<file path="src/rtl/request_conditioner.sv">
// request_conditioner
//   Conditions the raw pedestrian push-button and turn-lane loop detector
//   before they reach the intersection controller.
//   - Both raw inputs are brought into the clock domain through two-flop
//     synchronizers.
//   - The button is debounced, and its rising edge sets a sticky request.
//     The request is held until the pedestrian phase goes green.
//   - The turn loop must read high for TURN_PRESENCE_CYCLES consecutive
//     cycles before presence is reported.
//
// Ports
//   clock             in   single rising-edge clock
//   reset             in   synchronous, active-high reset
//   ped_button_raw    in   asynchronous, bouncing push-button contact
//   turn_loop_raw     in   asynchronous, noisy turn-lane loop detector
//   pedestrian_green  in   pedestrian phase active (clears the request)
//   pedestrian_button out  sticky pedestrian request
//   turn_sensor       out  qualified turn-lane presence
//   ped_wait_lamp     out  "wait" indicator, mirrors the request
module request_conditioner #(
  parameter int DEBOUNCE_CYCLES      = 4,  // 1..255
  parameter int TURN_PRESENCE_CYCLES = 8   // 1..255
) (
  input  logic clock,
  input  logic reset,
  input  logic ped_button_raw,
  input  logic turn_loop_raw,
  input  logic pedestrian_green,
  output logic pedestrian_button,
  output logic turn_sensor,
  output logic ped_wait_lamp
);

  localparam logic [7:0] DEB_LAST = 8'(DEBOUNCE_CYCLES - 1);
  localparam logic [7:0] TURN_MAX = 8'(TURN_PRESENCE_CYCLES);

  // Synchronizers: index 0 = button, index 1 = turn loop.
  logic [1:0] w_raw;
  logic [1:0] w_sync;

  assign w_raw = {turn_loop_raw, ped_button_raw};

  genvar gi;
  generate
    for (gi = 0; gi < 2; gi++) begin : g_sync
      logic r_meta;
      logic r_sync;

      always_ff @(posedge clock) begin
        if (reset) begin
          r_meta <= 1'b0;
          r_sync <= 1'b0;
        end else begin
          r_meta <= w_raw[gi];
          r_sync <= r_meta;
        end
      end

      assign w_sync[gi] = r_sync;
    end
  endgenerate

  logic w_s_btn;
  logic w_s_turn;

  assign w_s_btn  = w_sync[0];
  assign w_s_turn = w_sync[1];

  // Button debounce. The counter tracks how many consecutive cycles the
  // synchronized level has disagreed with the stable level. On the cycle it
  // would reach DEBOUNCE_CYCLES, the new level is accepted instead, so the
  // counter never exceeds DEBOUNCE_CYCLES-1.
  logic       r_stable;
  logic [7:0] r_deb_cnt;
  logic       w_differs;
  logic       w_accept;
  logic       w_press;

  assign w_differs = (w_s_btn != r_stable);
  assign w_accept  = w_differs && (r_deb_cnt == DEB_LAST);
  // Only an accepted 0->1 transition is a press; releases produce no event.
  assign w_press   = w_accept && w_s_btn;

  always_ff @(posedge clock) begin
    if (reset) begin
      r_stable  <= 1'b0;
      r_deb_cnt <= 8'd0;
    end else if (w_accept) begin
      r_stable  <= w_s_btn;
      r_deb_cnt <= 8'd0;
    end else if (w_differs) begin
      r_deb_cnt <= r_deb_cnt + 8'd1;
    end else begin
      r_deb_cnt <= 8'd0;
    end
  end

  // Request latch. The press is decoded combinationally, so the latch sets
  // on the same edge where the stable level rises. Green has priority, which
  // also discards a press that lands during the pedestrian phase.
  logic r_req;

  always_ff @(posedge clock) begin
    if (reset) begin
      r_req <= 1'b0;
    end else if (pedestrian_green) begin
      r_req <= 1'b0;
    end else if (w_press) begin
      r_req <= 1'b1;
    end
  end

  assign pedestrian_button = r_req;
  assign ped_wait_lamp     = r_req;

  // Turn presence. The counter saturates at TURN_MAX and clears on any
  // low sample, so a single dropout restarts qualification.
  logic [7:0] r_turn_cnt;

  always_ff @(posedge clock) begin
    if (reset) begin
      r_turn_cnt <= 8'd0;
    end else if (!w_s_turn) begin
      r_turn_cnt <= 8'd0;
    end else if (r_turn_cnt != TURN_MAX) begin
      r_turn_cnt <= r_turn_cnt + 8'd1;
    end
  end

  assign turn_sensor = (r_turn_cnt == TURN_MAX);

endmodule

</file>
<file path="config.mk">
export PLATFORM = asap7
export DESIGN_NAME = request_conditioner
export DESIGN_NICKNAME = d
export VERILOG_FILES = /design/src/rtl/request_conditioner.sv
export SDC_FILE = /design/constraint.sdc
export NUM_CORES = 1
export LEC_CHECK = 0
export BUFFER_PORTS_ARGS = -buffer_cell BUFx4_ASAP7_75t_R
export CAP_MARGIN = 0
export CORE_MARGIN = 0.75
export CORE_UTILIZATION = 44
export CORNER = BC
export CTS_CLUSTER_DIAMETER = 25
export DETAILED_ROUTE_END_ITERATION = 10
export HOLD_SLACK_MARGIN = 8.0
export MAX_ROUTING_LAYER = M5
export SLEW_MARGIN = 20
export SYNTH_ARGS = -nofsm -noshare
export SYNTH_HDL_FRONTEND = slang
export SYNTH_SLANG_ARGS = --single-unit
</file>
<file path="constraint.sdc">
# times in ps, capacitances in fF
create_clock -name clock -period 225 [get_ports clock]
set_input_delay 33.75 -clock clock [delete_from_list [all_inputs] [get_ports clock]]
set_output_delay 33.75 -clock clock [all_outputs]
set_load 0.5 [all_outputs]
</file>
<file path="asap7_excerpts/config.mk">
# Some lines of asap7/config.mk
# A value set with ?= is a default, which the design's own settings replace.
export DONT_USE_CELLS          = *x1p*_ASAP7* *xp*_ASAP7*
export DONT_USE_CELLS          += SDF* ICG*
export PLACE_DENSITY ?= 0.60
export MIN_ROUTING_LAYER       ?= M2
export MIN_CLK_ROUTING_LAYER   ?= M4
export MAX_ROUTING_LAYER       ?= M7
</file>
<file path="asap7_excerpts/tech.lef">
# Some lines of asap7/lef/asap7_tech_1x_201209.lef
LAYER M1
  TYPE ROUTING ;
  DIRECTION VERTICAL ;
  PITCH 0.036 ;
  WIDTH 0.018 ;
END M1
LAYER M2
  TYPE ROUTING ;
  DIRECTION HORIZONTAL ;
  WIDTH 0.018 ;
  PITCH 0.045 0.036 ;
END M2
LAYER M3
  TYPE ROUTING ;
  DIRECTION VERTICAL ;
  PITCH 0.036 ;
  WIDTH 0.018 ;
END M3
LAYER M4
  TYPE ROUTING ;
  DIRECTION HORIZONTAL ;
  PITCH 0.048 ;
  WIDTH 0.024 ;
END M4
LAYER M5
  TYPE ROUTING ;
  DIRECTION VERTICAL ;
  PITCH 0.048 ;
  WIDTH 0.024 ;
END M5
LAYER M6
  TYPE ROUTING ;
  DIRECTION HORIZONTAL ;
  PITCH 0.064 ;
  WIDTH 0.032 ;
END M6
LAYER M7
  TYPE ROUTING ;
  DIRECTION VERTICAL ;
  PITCH 0.064 ;
  WIDTH 0.032 ;
  TYPE ROUTING ;
  DIRECTION VERTICAL ;
END M7
# Some lines of asap7/lef/asap7sc7p5t_28_R_1x_220121a.lef
SITE asap7sc7p5t
  CLASS CORE ;
  SIZE 0.054 BY 0.270 ;
END asap7sc7p5t
</file>
<file path="asap7_excerpts/setRC.tcl">
# Some lines of asap7/setRC.tcl
# Resistance in kohm and capacitance in fF, per um of wire. Final timing uses extracted values instead.
set_layer_rc -layer M2 -resistance 4.62311E-02 -capacitance 1.84542E-01
set_layer_rc -layer M3 -resistance 3.63251E-02 -capacitance 1.53955E-01
set_layer_rc -layer M4 -resistance 2.03083E-02 -capacitance 1.89434E-01
set_layer_rc -layer M5 -resistance 1.93005E-02 -capacitance 1.71593E-01
set_layer_rc -layer M6 -resistance 1.18619E-02 -capacitance 1.76146E-01
set_layer_rc -layer M7 -resistance 1.25311E-02 -capacitance 1.47030E-01
set_wire_rc -signal -resistance 3.23151E-02 -capacitance 1.73323E-01
set_wire_rc -clock -resistance 5.13971E-02 -capacitance 1.44549E-01
</file>
<file path="asap7_excerpts/cells.lib">
/* Excerpt of the cell library that the flow read, with its values unchanged. Cells: for some kinds
   of gate, the type with the most instances after synthesis of run 1. Some cells of the worst setup
   path after synthesis of run 1 are included. Delay tables are given for some arcs of that path,
   cut to the rows and columns near its slews and loads. Further tables are examples, with their
   first few index points only. Units and nominal conditions, the same in each file, are given once.
   Everything else is left out. */
/* asap7/lib/NLDM/asap7sc7p5t_INVBUF_RVT_FF_nldm_220122.lib.gz */
library (asap7sc7p5t_INVBUF_RVT_FF_nldm_211120) {
  delay_model : table_lookup;
  capacitive_load_unit (1,ff);
  leakage_power_unit : "1pW";
  time_unit : "1ps";
  voltage_unit : "1V";
  nom_temperature : 0;
  nom_voltage : 0.77;
  operating_conditions (PVT_0P77V_0C) {
    process : 1;
    temperature : 0;
    voltage : 0.77;
  }
  cell (INVx1_ASAP7_75t_R) {
    area : 0.04374;
    leakage_power () {
      value : 32.6162;
    }
    pin (Y) {
      direction : output;
      function : "!A";
    }
    pin (A) {
      direction : input;
      capacitance : 0.683716;
    }
  }
}
/* asap7/lib/NLDM/asap7sc7p5t_SIMPLE_RVT_FF_nldm_211120.lib.gz */
library (asap7sc7p5t_SIMPLE_RVT_FF_nldm_250407) {
  lu_table_template (delay_template_7x7) {
    variable_1 : input_net_transition;
    variable_2 : total_output_net_capacitance;
  }
  cell (AND2x4_ASAP7_75t_R) {
    area : 0.1458;
    pin (Y) {
      direction : output;
      function : "(A * B)";
      timing () {
        related_pin : "B";
        timing_sense : positive_unate;
        timing_type : combinational;
        cell_rise (delay_template_7x7) {
          index_1 ("5, 10, 20");
          index_2 ("2.88, 5.76");
          values ( \
            "14.0492, 16.5452", \
            "15.5063, 17.9984", \
            "18.0845, 20.5913" \
          );
        }
      }
    }
    pin (A) {
      direction : input;
      capacitance : 1.12829;
    }
    pin (B) {
      direction : input;
      capacitance : 1.0873;
    }
  }
  cell (AND3x1_ASAP7_75t_R) {
    area : 0.08748;
    cell_leakage_power : 64.4823;
    leakage_power () {
      value : 64.4823;
    }
    pin (Y) {
      direction : output;
      function : "(A * B * C)";
    }
    pin (A) {
      direction : input;
      capacitance : 0.653322;
    }
    pin (B) {
      direction : input;
      capacitance : 0.612447;
    }
    pin (C) {
      direction : input;
      capacitance : 0.645417;
    }
  }
  cell (NAND2x1_ASAP7_75t_R) {
    area : 0.08748;
    cell_leakage_power : 73.0228;
    leakage_power () {
      value : 73.0228;
    }
    pin (Y) {
      direction : output;
      function : "(!A) + (!B)";
    }
    pin (A) {
      direction : input;
      capacitance : 1.07898;
    }
    pin (B) {
      direction : input;
      capacitance : 1.08055;
    }
  }
  cell (OR4x1_ASAP7_75t_R) {
    area : 0.10206;
    pin (Y) {
      direction : output;
      function : "(A) + (B) + (C) + (D)";
      timing () {
        related_pin : "B";
        timing_sense : positive_unate;
        timing_type : combinational;
        cell_fall (delay_template_7x7) {
          index_1 ("10, 20, 40, 80");
          index_2 ("2.88, 5.76");
          values ( \
            "32.2623, 40.1823", \
            "34.3977, 42.3257", \
            "38.4304, 46.4657", \
            "44.6894, 52.8877" \
          );
        }
      }
      timing () {
        related_pin : "D";
        timing_sense : positive_unate;
        timing_type : combinational;
        cell_fall (delay_template_7x7) {
          index_1 ("20, 40");
          index_2 ("0.72, 1.44, 2.88, 5.76");
          values ( \
            "27.7786, 30.6621, 35.3639, 43.2724", \
            "30.1552, 33.0999, 37.8695, 45.8455" \
          );
        }
      }
    }
    pin (A) {
      direction : input;
      capacitance : 0.65693;
    }
    pin (B) {
      direction : input;
      capacitance : 0.613645;
    }
    pin (C) {
      direction : input;
      capacitance : 0.612334;
    }
    pin (D) {
      direction : input;
      capacitance : 0.630443;
    }
  }
  cell (XOR2x2_ASAP7_75t_R) {
    area : 0.16038;
    pin (Y) {
      direction : output;
      function : "(A * !B) + (!A * B)";
      timing () {
        related_pin : "B";
        timing_sense : non_unate;
        timing_type : combinational;
        cell_rise (delay_template_7x7) {
          index_1 ("10, 20");
          index_2 ("1.44, 2.88");
          values ( \
            "25.3921, 28.0178", \
            "28.3523, 30.9757" \
          );
        }
      }
    }
    pin (A) {
      direction : input;
      capacitance : 0.995826;
    }
    pin (B) {
      direction : input;
      capacitance : 1.08174;
    }
  }
}
/* asap7/lib/NLDM/asap7sc7p5t_SEQ_RVT_FF_nldm_220123.lib */
library (asap7sc7p5t_SEQ_RVT_FF_nldm_220123) {
  lu_table_template (delay_template_7x7) {
    variable_1 : input_net_transition;
    variable_2 : total_output_net_capacitance;
  }
  power_lut_template (passive_power_template_7x1) {
    variable_1 : input_transition_time;
  }
  cell (DFFHQNx1_ASAP7_75t_R) {
    area : 0.2916;
    leakage_power () {
      value : 150.698;
    }
    pin (QN) {
      direction : output;
      function : "IQN";
      timing () {
        related_pin : "CLK";
        timing_sense : non_unate;
        timing_type : rising_edge;
        cell_fall (delay_template_7x7) {
          index_1 ("5, 10");
          index_2 ("1.44, 2.88, 5.76, 11.52");
          values ( \
            "35.789, 41.5655, 50.4255, 65.2031", \
            "37.3171, 43.095, 51.954, 66.7169" \
          );
        }
      }
    }
    pin (CLK) {
      direction : input;
      capacitance : 0.52201;
      internal_power () {
        when : "(!D * !QN)";
        fall_power (passive_power_template_7x1) {
          index_1 ("5, 10");
          values ( \
            "0.729938, 0.724046" \
          );
        }
      }
    }
    pin (D) {
      direction : input;
      capacitance : 0.62135;
    }
    ff (IQN,IQNN) {
      clocked_on : "CLK";
      next_state : "!D";
    }
  }
}
</file>
# The excerpt's cells in the synthesized netlist of run 1
[synth_cell_usage]
columns = ["lib_cell", "n", "area_um2"]
rows = [
  ["DFFHQNx1", 22, 6.415],
  ["AND3x1", 10, 0.875],
  ["INVx1", 8, 0.350],
  ["NAND2x1", 7, 0.612],
  ["XOR2x2", 4, 0.642],
  ["OR4x1", 2, 0.204],
  ["AND2x4", 1, 0.146],
  ["other types (13)", 35, 3.499],
  ["all cells", 89, 12.743],
]

# Slew, load and delay along the worst setup path after synthesis of run 1
# No wires, ideal clock.
[synth_path_start]
kind = "reg2reg"
launch_clock_arrival_ps = 0.0
[synth_arcs]
columns = ["lib_cell", "arc", "edges", "input_slew_ps", "load_cap_fF", "cell_delay_ps"]
rows = [
  ["DFFHQNx1", "CLK -> QN", "rise -> fall", 0.0, 4.33, 44.5],
  ["OR4x1", "B -> Y", "fall -> fall", 31.5, 4.03, 39.9],
  ["OR4x1", "D -> Y", "fall -> fall", 26.4, 1.68, 32.2],
  ["XOR2x2", "B -> Y", "fall -> rise", 15.2, 1.09, 26.3],
  ["AND2x4", "B -> Y", "rise -> rise", 8.0, 0.62, 13.0],
]
[synth_capture]
t_arrival_ps = 155.9
required_ps = 210.1
setup_slack_ps = 54.2

==> summary.txt, run 1 <==
Run status
  – Run status: completed

Timing
  – Setup Skew: approximately 2.9 ps
  – Setup WS post-layout: 21.7 ps
  – Fmax: between 4 and 5 GHz
  – Count of final setup violators: 0
  – Final worst path period share: 90.4%
  – Rel. slew slack: 86.7%
  – Period minus WS final: slightly above 200 ps
  – Unrepaired setup endpoints after global routing: no
  – Max Slew Vio Count: 0
  – Worst-Margin Slew: 42.5 ps
  – Setup Total Neg Slack: 0 ps
  – Final hold vios: 0
  – WHS: 9.44 ps

Run
  – Number of max-cap violations: 0

Power
  – Design Power: 232 uW
  – Power Density: 15800 mW/mm^2
  – P_leak: 0.00865 uW
  – Peak supply drop: 8.15 mV

Clocking
  – Hold Buf Count CTS: 0
  – Clk root buf: BUFx2
  – Clock Latency Late Sink: 35 ps
  – Post-CTS sizing: 0
  – Clock-pin slew on the worst setup and hold paths: 28 ps
  – H-tree level count: 1
  – Setup Buffers After CTS: 0
  – Total CTS buffers: 3
  – CTS tree: done
  – CTS sink count: 22
  – CTS max path bufs: 2

Global routing
  – M4 Use GR: under 10%
  – Number of global-route vias before repair: 645
  – Total global-route track usage: 5.66%
  – Largest net degree at the start of global routing: 13
  – Remaining global-route overflow: 0
  – GR peak layer: M2
  – M3 Use GR: roughly 7.8%
  – First-pass GRT wire length: between 200 and 300 um
  – M2 Use GR: 10.2%

Critical path
  – Worst setup EP type: output port
  – CP bufs+invs: 1
  – CP delay by family, top: simple AND/OR/NAND/NOR gates
  – Crit path launch type: flop
  – Crit-path max cell delay: 54 ps
  – Worst path required time: 191 ps
  – CP Max Fanout: 6
  – Worst path cell trace: AND4x1, AND5x1, BUFx4
  – R2r setup slk: 48 ps
  – Critical path arrival: between 150 and 200 ps
  – Worst path slowest cell: DFFHQNx1
  – Kind of critical path: flop to output port

Routing
  – Post-route ant nets: 0
  – Vias: 725
  – WL final: between 150 and 200 um
  – Average routed wire per standard cell: 1.17 um
  – Drt first pass iters: 2
  – Drt drc: 0
  – Via-per-instance ratio: 5.37
  – Initial DRC Count: 24

Finish
  – NumNets Final: about 100
  – Antenna diodes: 0
  – Fraction of layout cells with a size suffix above 1: 29.9%
  – Synthesis-to-finish area growth: 15.1%
  – Area occupied by multi-input gates: between 5 and 6 sq um
  – Reg area: roughly 6.4 sq um
  – Fill count: 140

Floorplan
  – Die width: 6.88 um
  – Initial core utilization: 46.5%
  – Total I/O pin count: 8
  – Area of the die: around 47 sq um
  – Number of core rows: 19
  – Die Ht: 6.88 um
  – Core Footprint: 27.4 sq um

Logic synthesis
  – Synth area leaders: DFFHQNx1 (50%), AND3x1 (6.9%), XOR2x2 (5.0%)
  – Asr flop ratio synth: 0%
  – Area leader, netlist: DFFHQNx1
  – Synthesis Warnings: 1
  – Mapped Avg Cell Area: 0.143 sq um
  – Synth cell types: 20
  – Gate Count Post-Synth: a little under 90
  – Syn Nets: 94
  – Share of the synthesized area in the top cell type: 50.3%
  – Synth Register Bits: 22
  – Synth top cells by count: DFFHQNx1 (22), AND3x1 (10), INVx1 (8)
  – Seq/Total Area, Yosys: 50.3%
  – Post-Syn Area: 12.7 sq um
  – Main synth FF type: DFFHQNx1
  – Most common cell in the netlist: DFFHQNx1

Place
  – Detailed placement HPWL: ~120 um
  – GPL Wtd Cong: between 0.5 and 0.6
  – Pre-CTS setup slack: around 45 ps
  – Count of input and output buffers: 7

Worst hold path
  – Worst hold path type: input pin to flop
[sequential cells by signal, summed over array words and instances, names as in the netlist]
register / count
g_sync.r_meta: 2
g_sync.r_sync: 2
ped_wait_lamp: 1
r_deb_cnt: 8
r_stable: 1
r_turn_cnt: 8
[worst reg2reg max path, delay by kind of cell (launching register included)]
family / cells / stage delay, ps
flops: 1 / 56
xor+xnor: 1 / 27
simple gates: 3 / 90
[final timing paths]
path / start / end / cells past startpoint
min: reset / g_sync[1].r_sync / 2
max: r_turn_cnt[0] / turn_sensor / 3
min reg2reg: g_sync[0].r_meta / g_sync[0].r_sync / 1
max reg2reg: r_deb_cnt[0] / r_deb_cnt[7] / 4
[report_power, final]
| group | leakage [uW] | total (uW) | switching (uW) | internal [uW] |
|---|---|---|---|---|
| clock | 0.000217 | 74.2 | 45.3 | 28.9 |
| combinational | 0.00482 | 8.12 | 3.36 | 4.75 |
| sequential | 0.00361 | 149 | 1.51 | 148 |
| total | 0.00865 | 232 | 50.2 | 181 |
[placed cells by master, fill, tap and decap left out, drive strengths merged]
cell type / count
DFFHQN: 22
NAND2: 7
OR3: 5
OR5: 1
OR4: 2
BUF: 11
OAI21: 3
AND2: 8
AND4: 3
OR2: 2
XOR2: 4
OA211: 2
NOR2: 5
NOR3: 1
AND5: 1
XNOR2: 2
AND3: 10
INV: 8
[stage by stage]
stage	util, %	std cells	cell area (sq um)
6_report	53.5	135	14.7
5_1_grt	53.5	135	14.7
4_1_cts	53.5	135	14.7
3_5_place_dp	52.3	131	14.3
3_3_place_gp	52.3	131	14.3
2_1_floorplan	-	89	12.7
[routing by layer]
| metal | up-vias | wire [um] |
|---|---|---|
| M1 | 310 | - |
| M2 | 385 | 72 |
| M3 | 22 | 74 |
| M4 | 8 | 5 |
| M5 | 0 | 5 |
| M6 | 0 | 0 |
| M7 | - | 0 |
[area by class of cell]
| type | instances | area share [%] |
|---|---|---|
| multi-input combinational | 56 | 39.2 |
| inverter | 8 | 2.39 |
| tap | 38 | 7.55 |
| timing repair buffer | 7 | 4.87 |
| clock buffer | 4 | 2.29 |
| sequential | 22 | 43.7 |
[cells by family after synthesis]
kind of cell              synth area share, %
AOI/OAI and AO/OA                        4.58
xor gates and xnor gates                 7.55
buffers and inverters                    4.58
DFF                                      50.3
and+or+nand+nor                          33.0
No activity file was read; power rests on OpenSTA's default activity.
==> run 2: changes to the inputs <==
--- a/config.mk
+++ b/config.mk
@@ -10,10 +10,8 @@
 export CORE_MARGIN = 0.75
 export CORE_UTILIZATION = 44
 export CORNER = BC
-export CTS_CLUSTER_DIAMETER = 25
 export DETAILED_ROUTE_END_ITERATION = 10
 export HOLD_SLACK_MARGIN = 8.0
-export MAX_ROUTING_LAYER = M5
 export SLEW_MARGIN = 20
 export SYNTH_ARGS = -nofsm -noshare
 export SYNTH_HDL_FRONTEND = slang
==> constraint.sdc (replaced) <==
# times in ps, capacitances in fF
create_clock -name clock -period 225 [get_ports clock]
set_input_delay 11.25 -clock clock [delete_from_list [all_inputs] [get_ports clock]]
set_output_delay 11.25 -clock clock [all_outputs]
set_load 0.5 [all_outputs]
==> summary.txt, run 2 (synthesized netlist as in run 1, its figures left out) <==
Critical path
  – CP Max Fanout: 6 (unchanged)
  – Worst path required time: 214 ps (was 191 ps)
  – CP delay by family, top: simple AND/OR/NAND/NOR gates (unchanged)
  – Worst path slowest cell: DFFHQNx1 (unchanged)
  – Crit path launch type: flop (unchanged)
  – Crit-path max cell delay: 54 ps (about the same)
  – Kind of critical path: flop to output port (unchanged)
  – CP bufs+invs: 1 (unchanged)
  – Worst setup EP type: output port (unchanged)
  – Critical path arrival: 170 ps (about the same)
  – Worst path cell trace: AND4x1, AND5x1, BUFx4 (unchanged)

Finish
  – Area occupied by multi-input gates: 5.74 sq um (unchanged)
  – Fill count: 141 (was 140)
  – NumNets Final: 110 (was 103)
  – Most frequent cells in the layout: DFFHQNx1 (22), AND3x1 (10), BUFx2 (10) (was DFFHQNx1 (22), AND3x1 (10), INVx1 (8))
  – Largest registers: r_deb_cnt (8), r_turn_cnt (8) (unchanged)
  – Fraction of layout cells with a size suffix above 1: 34.6% (was 29.9%)
  – Final instance area: 15.2 sq um (was 14.7 sq um)
  – Antenna diodes: 0 (unchanged)
  – Synthesis-to-finish area growth: 19.1% (was 15.1%)
  – Leading cell type in the layout, fill and taps excluded: DFFHQNx1 (unchanged)
  – Reg area: 6.42 sq um (unchanged)

Timing
  – Unrepaired setup endpoints after global routing: no (unchanged)
  – Fmax: 5.53 GHz (was 4.92 GHz)
  – Max Slew Vio Count: 0 (unchanged)
  – Worst-Margin Slew: 42.5 ps (unchanged)
  – Final hold vios: 0 (unchanged)
  – Setup Total Neg Slack: 0 ps (unchanged)
  – Setup Skew: 2.93 ps (was 2.88 ps)
  – Rel. slew slack: 86.7% (unchanged)
  – Count of final setup violators: 0 (unchanged)
  – Period minus WS final: 181 ps (was 203 ps)
  – Final worst path period share: 80.4% (was 90.4%)

Clocking
  – Clock-pin slew on the worst setup and hold paths: 28 ps (about the same)
  – CTS sink count: 22 (unchanged)
  – CTS max path bufs: 2 (unchanged)
  – Hold Buf Count CTS: 7 (was 0)
  – H-tree level count: 1 (unchanged)
  – Setup Buffers After CTS: 0 (unchanged)
  – Post-CTS sizing: 0 (unchanged)
  – Clk root buf: BUFx2 (unchanged)
  – Total CTS buffers: 3 (unchanged)
  – Clock Latency Late Sink: 35 ps (about the same)
  – CTS tree: done (unchanged)

Floorplan
  – Area of the die: 47.3 sq um (unchanged)
  – Number of core rows: 19 (unchanged)
  – Initial core utilization: 46.5% (unchanged)
  – Core Footprint: 27.4 sq um (unchanged)
  – Die Ht: 6.88 um (unchanged)
  – Total I/O pin count: 8 (unchanged)
  – Die width: 6.88 um (unchanged)

Power
  – Net Sw Frac: 21.7% (about the same)
  – Net switching power: 50.9 uW (was 50.2 uW)
  – Power Density: 15400 mW/mm^2 (was 15800 mW/mm^2)
  – P_leak: 0.00895 uW (was 0.00865 uW)
  – Internal Power: 183 uW (was 181 uW)
  – Peak supply drop: 8.18 mV (was 8.15 mV)
  – Comb pwr share: 4.6% (was 3.5%)
  – Share of power burned in registers: 63.7% (was 64.5%)
  – Clock Power Share: 31.7% (was 32.0%)

Place
  – GPL Wtd Cong: 0.490 (was 0.507)
  – Count of input and output buffers: 7 (unchanged)
  – DP Area: 14.3 sq um (unchanged)
  – Detailed placement HPWL: 120 um (unchanged)

Routing
  – M2 WL: 72 um (unchanged)
  – Via-per-instance ratio: 5.27 (was 5.37)
  – Drt drc: 0 (unchanged)
  – Post-route ant nets: 0 (unchanged)
  – DR WL M4: 8 um (was 5 um)
  – Top Metal Used: M5 (unchanged)
  – Routed wl M3: 81 um (was 74 um)
  – Vias: 749 (was 725)
  – Average routed wire per standard cell: 1.17 um (about the same)
  – Initial DRC Count: 24 (unchanged)
  – Drt first pass iters: 2 (unchanged)
  – WL final: 166 um (was 158 um)

Run
  – Number of max-cap violations: 0 (unchanged)

Global routing
  – Number of global-route vias before repair: 696 (was 645)
  – Remaining global-route overflow: 0 (unchanged)
  – Largest net degree at the start of global routing: 13 (unchanged)
  – First-pass GRT wire length: 281 um (was 265 um)
  – Total global-route track usage: 4.60% (was 5.66%)

Worst hold path
  – Worst hold path type: input pin to flop (unchanged)

Run status
  – Run status: completed (unchanged)
-- run 2: cell count changes in the layout (fill, tap and decap cells not counted), sizes merged --
cell,change
BUF,+7
-- run 2: worst reg2reg max path, stage by stage, from the launching register on --
cell,delay [ps]
DFFHQNx1,53
OR4x1,42
OR4x1,34
XOR2x2,27
AND2x4,13
-- run 2: cell type report --
| type | count | share of cell area [%] |
|---|---|---|
| inverters | 8 | 2.31 |
| flip-flops and latches | 22 | 42.3 |
| clock buffers | 4 | 2.21 |
| well taps | 38 | 7.30 |
| repair buffers | 14 | 8.07 |
| multi-input cells | 56 | 37.8 |
-- run 2: routing by layer --
layer	vias to the layer above	GRT usage (%)
M6	0	0
M4	8	1.90
M2	397	10.2
M3	20	8.70
M7	-	0
M1	324	-
M5	0	1.79
-- run 2: worst paths after layout --
check | from | endpoint | slack [ps] | depth (start not counted)
worst min register to register | g_sync[0].r_meta | g_sync[0].r_sync | 32 | 1
worst max-delay path | r_turn_cnt[0] | turn_sensor | 44 | 3
worst min-delay path | reset | g_sync[1].r_sync | 11 | 4
worst max register to register | r_deb_cnt[1] | r_deb_cnt[7] | 48 | 4
-- run 2: through the flow --
step           hold slack, ps  total power, uW  worst slack (ps)  util [%]  std cells
6_report                 11.4              234              44.1      55.3        142
5_1_grt                  11.7              240              38.4      55.3        142
4_1_cts                  10.8              236              43.5      55.3        142
3_5_place_dp             27.3              163              44.9      52.3        131
3_3_place_gp             27.2              163              48.2      52.3        131
2_1_floorplan            13.4              161              54.2         -         89
-- run 2: power groups by stage --
stage | registers (uW) | logic, uW | clock network [uW]
floorplan | 155 | 6.21 | 0
global placement | 155 | 8.13 | 0
detailed placement | 155 | 8.13 | 0
CTS | 149 | 10.8 | 75.5
global route | 149 | 11.4 | 78.8
finish | 149 | 10.8 | 74.2
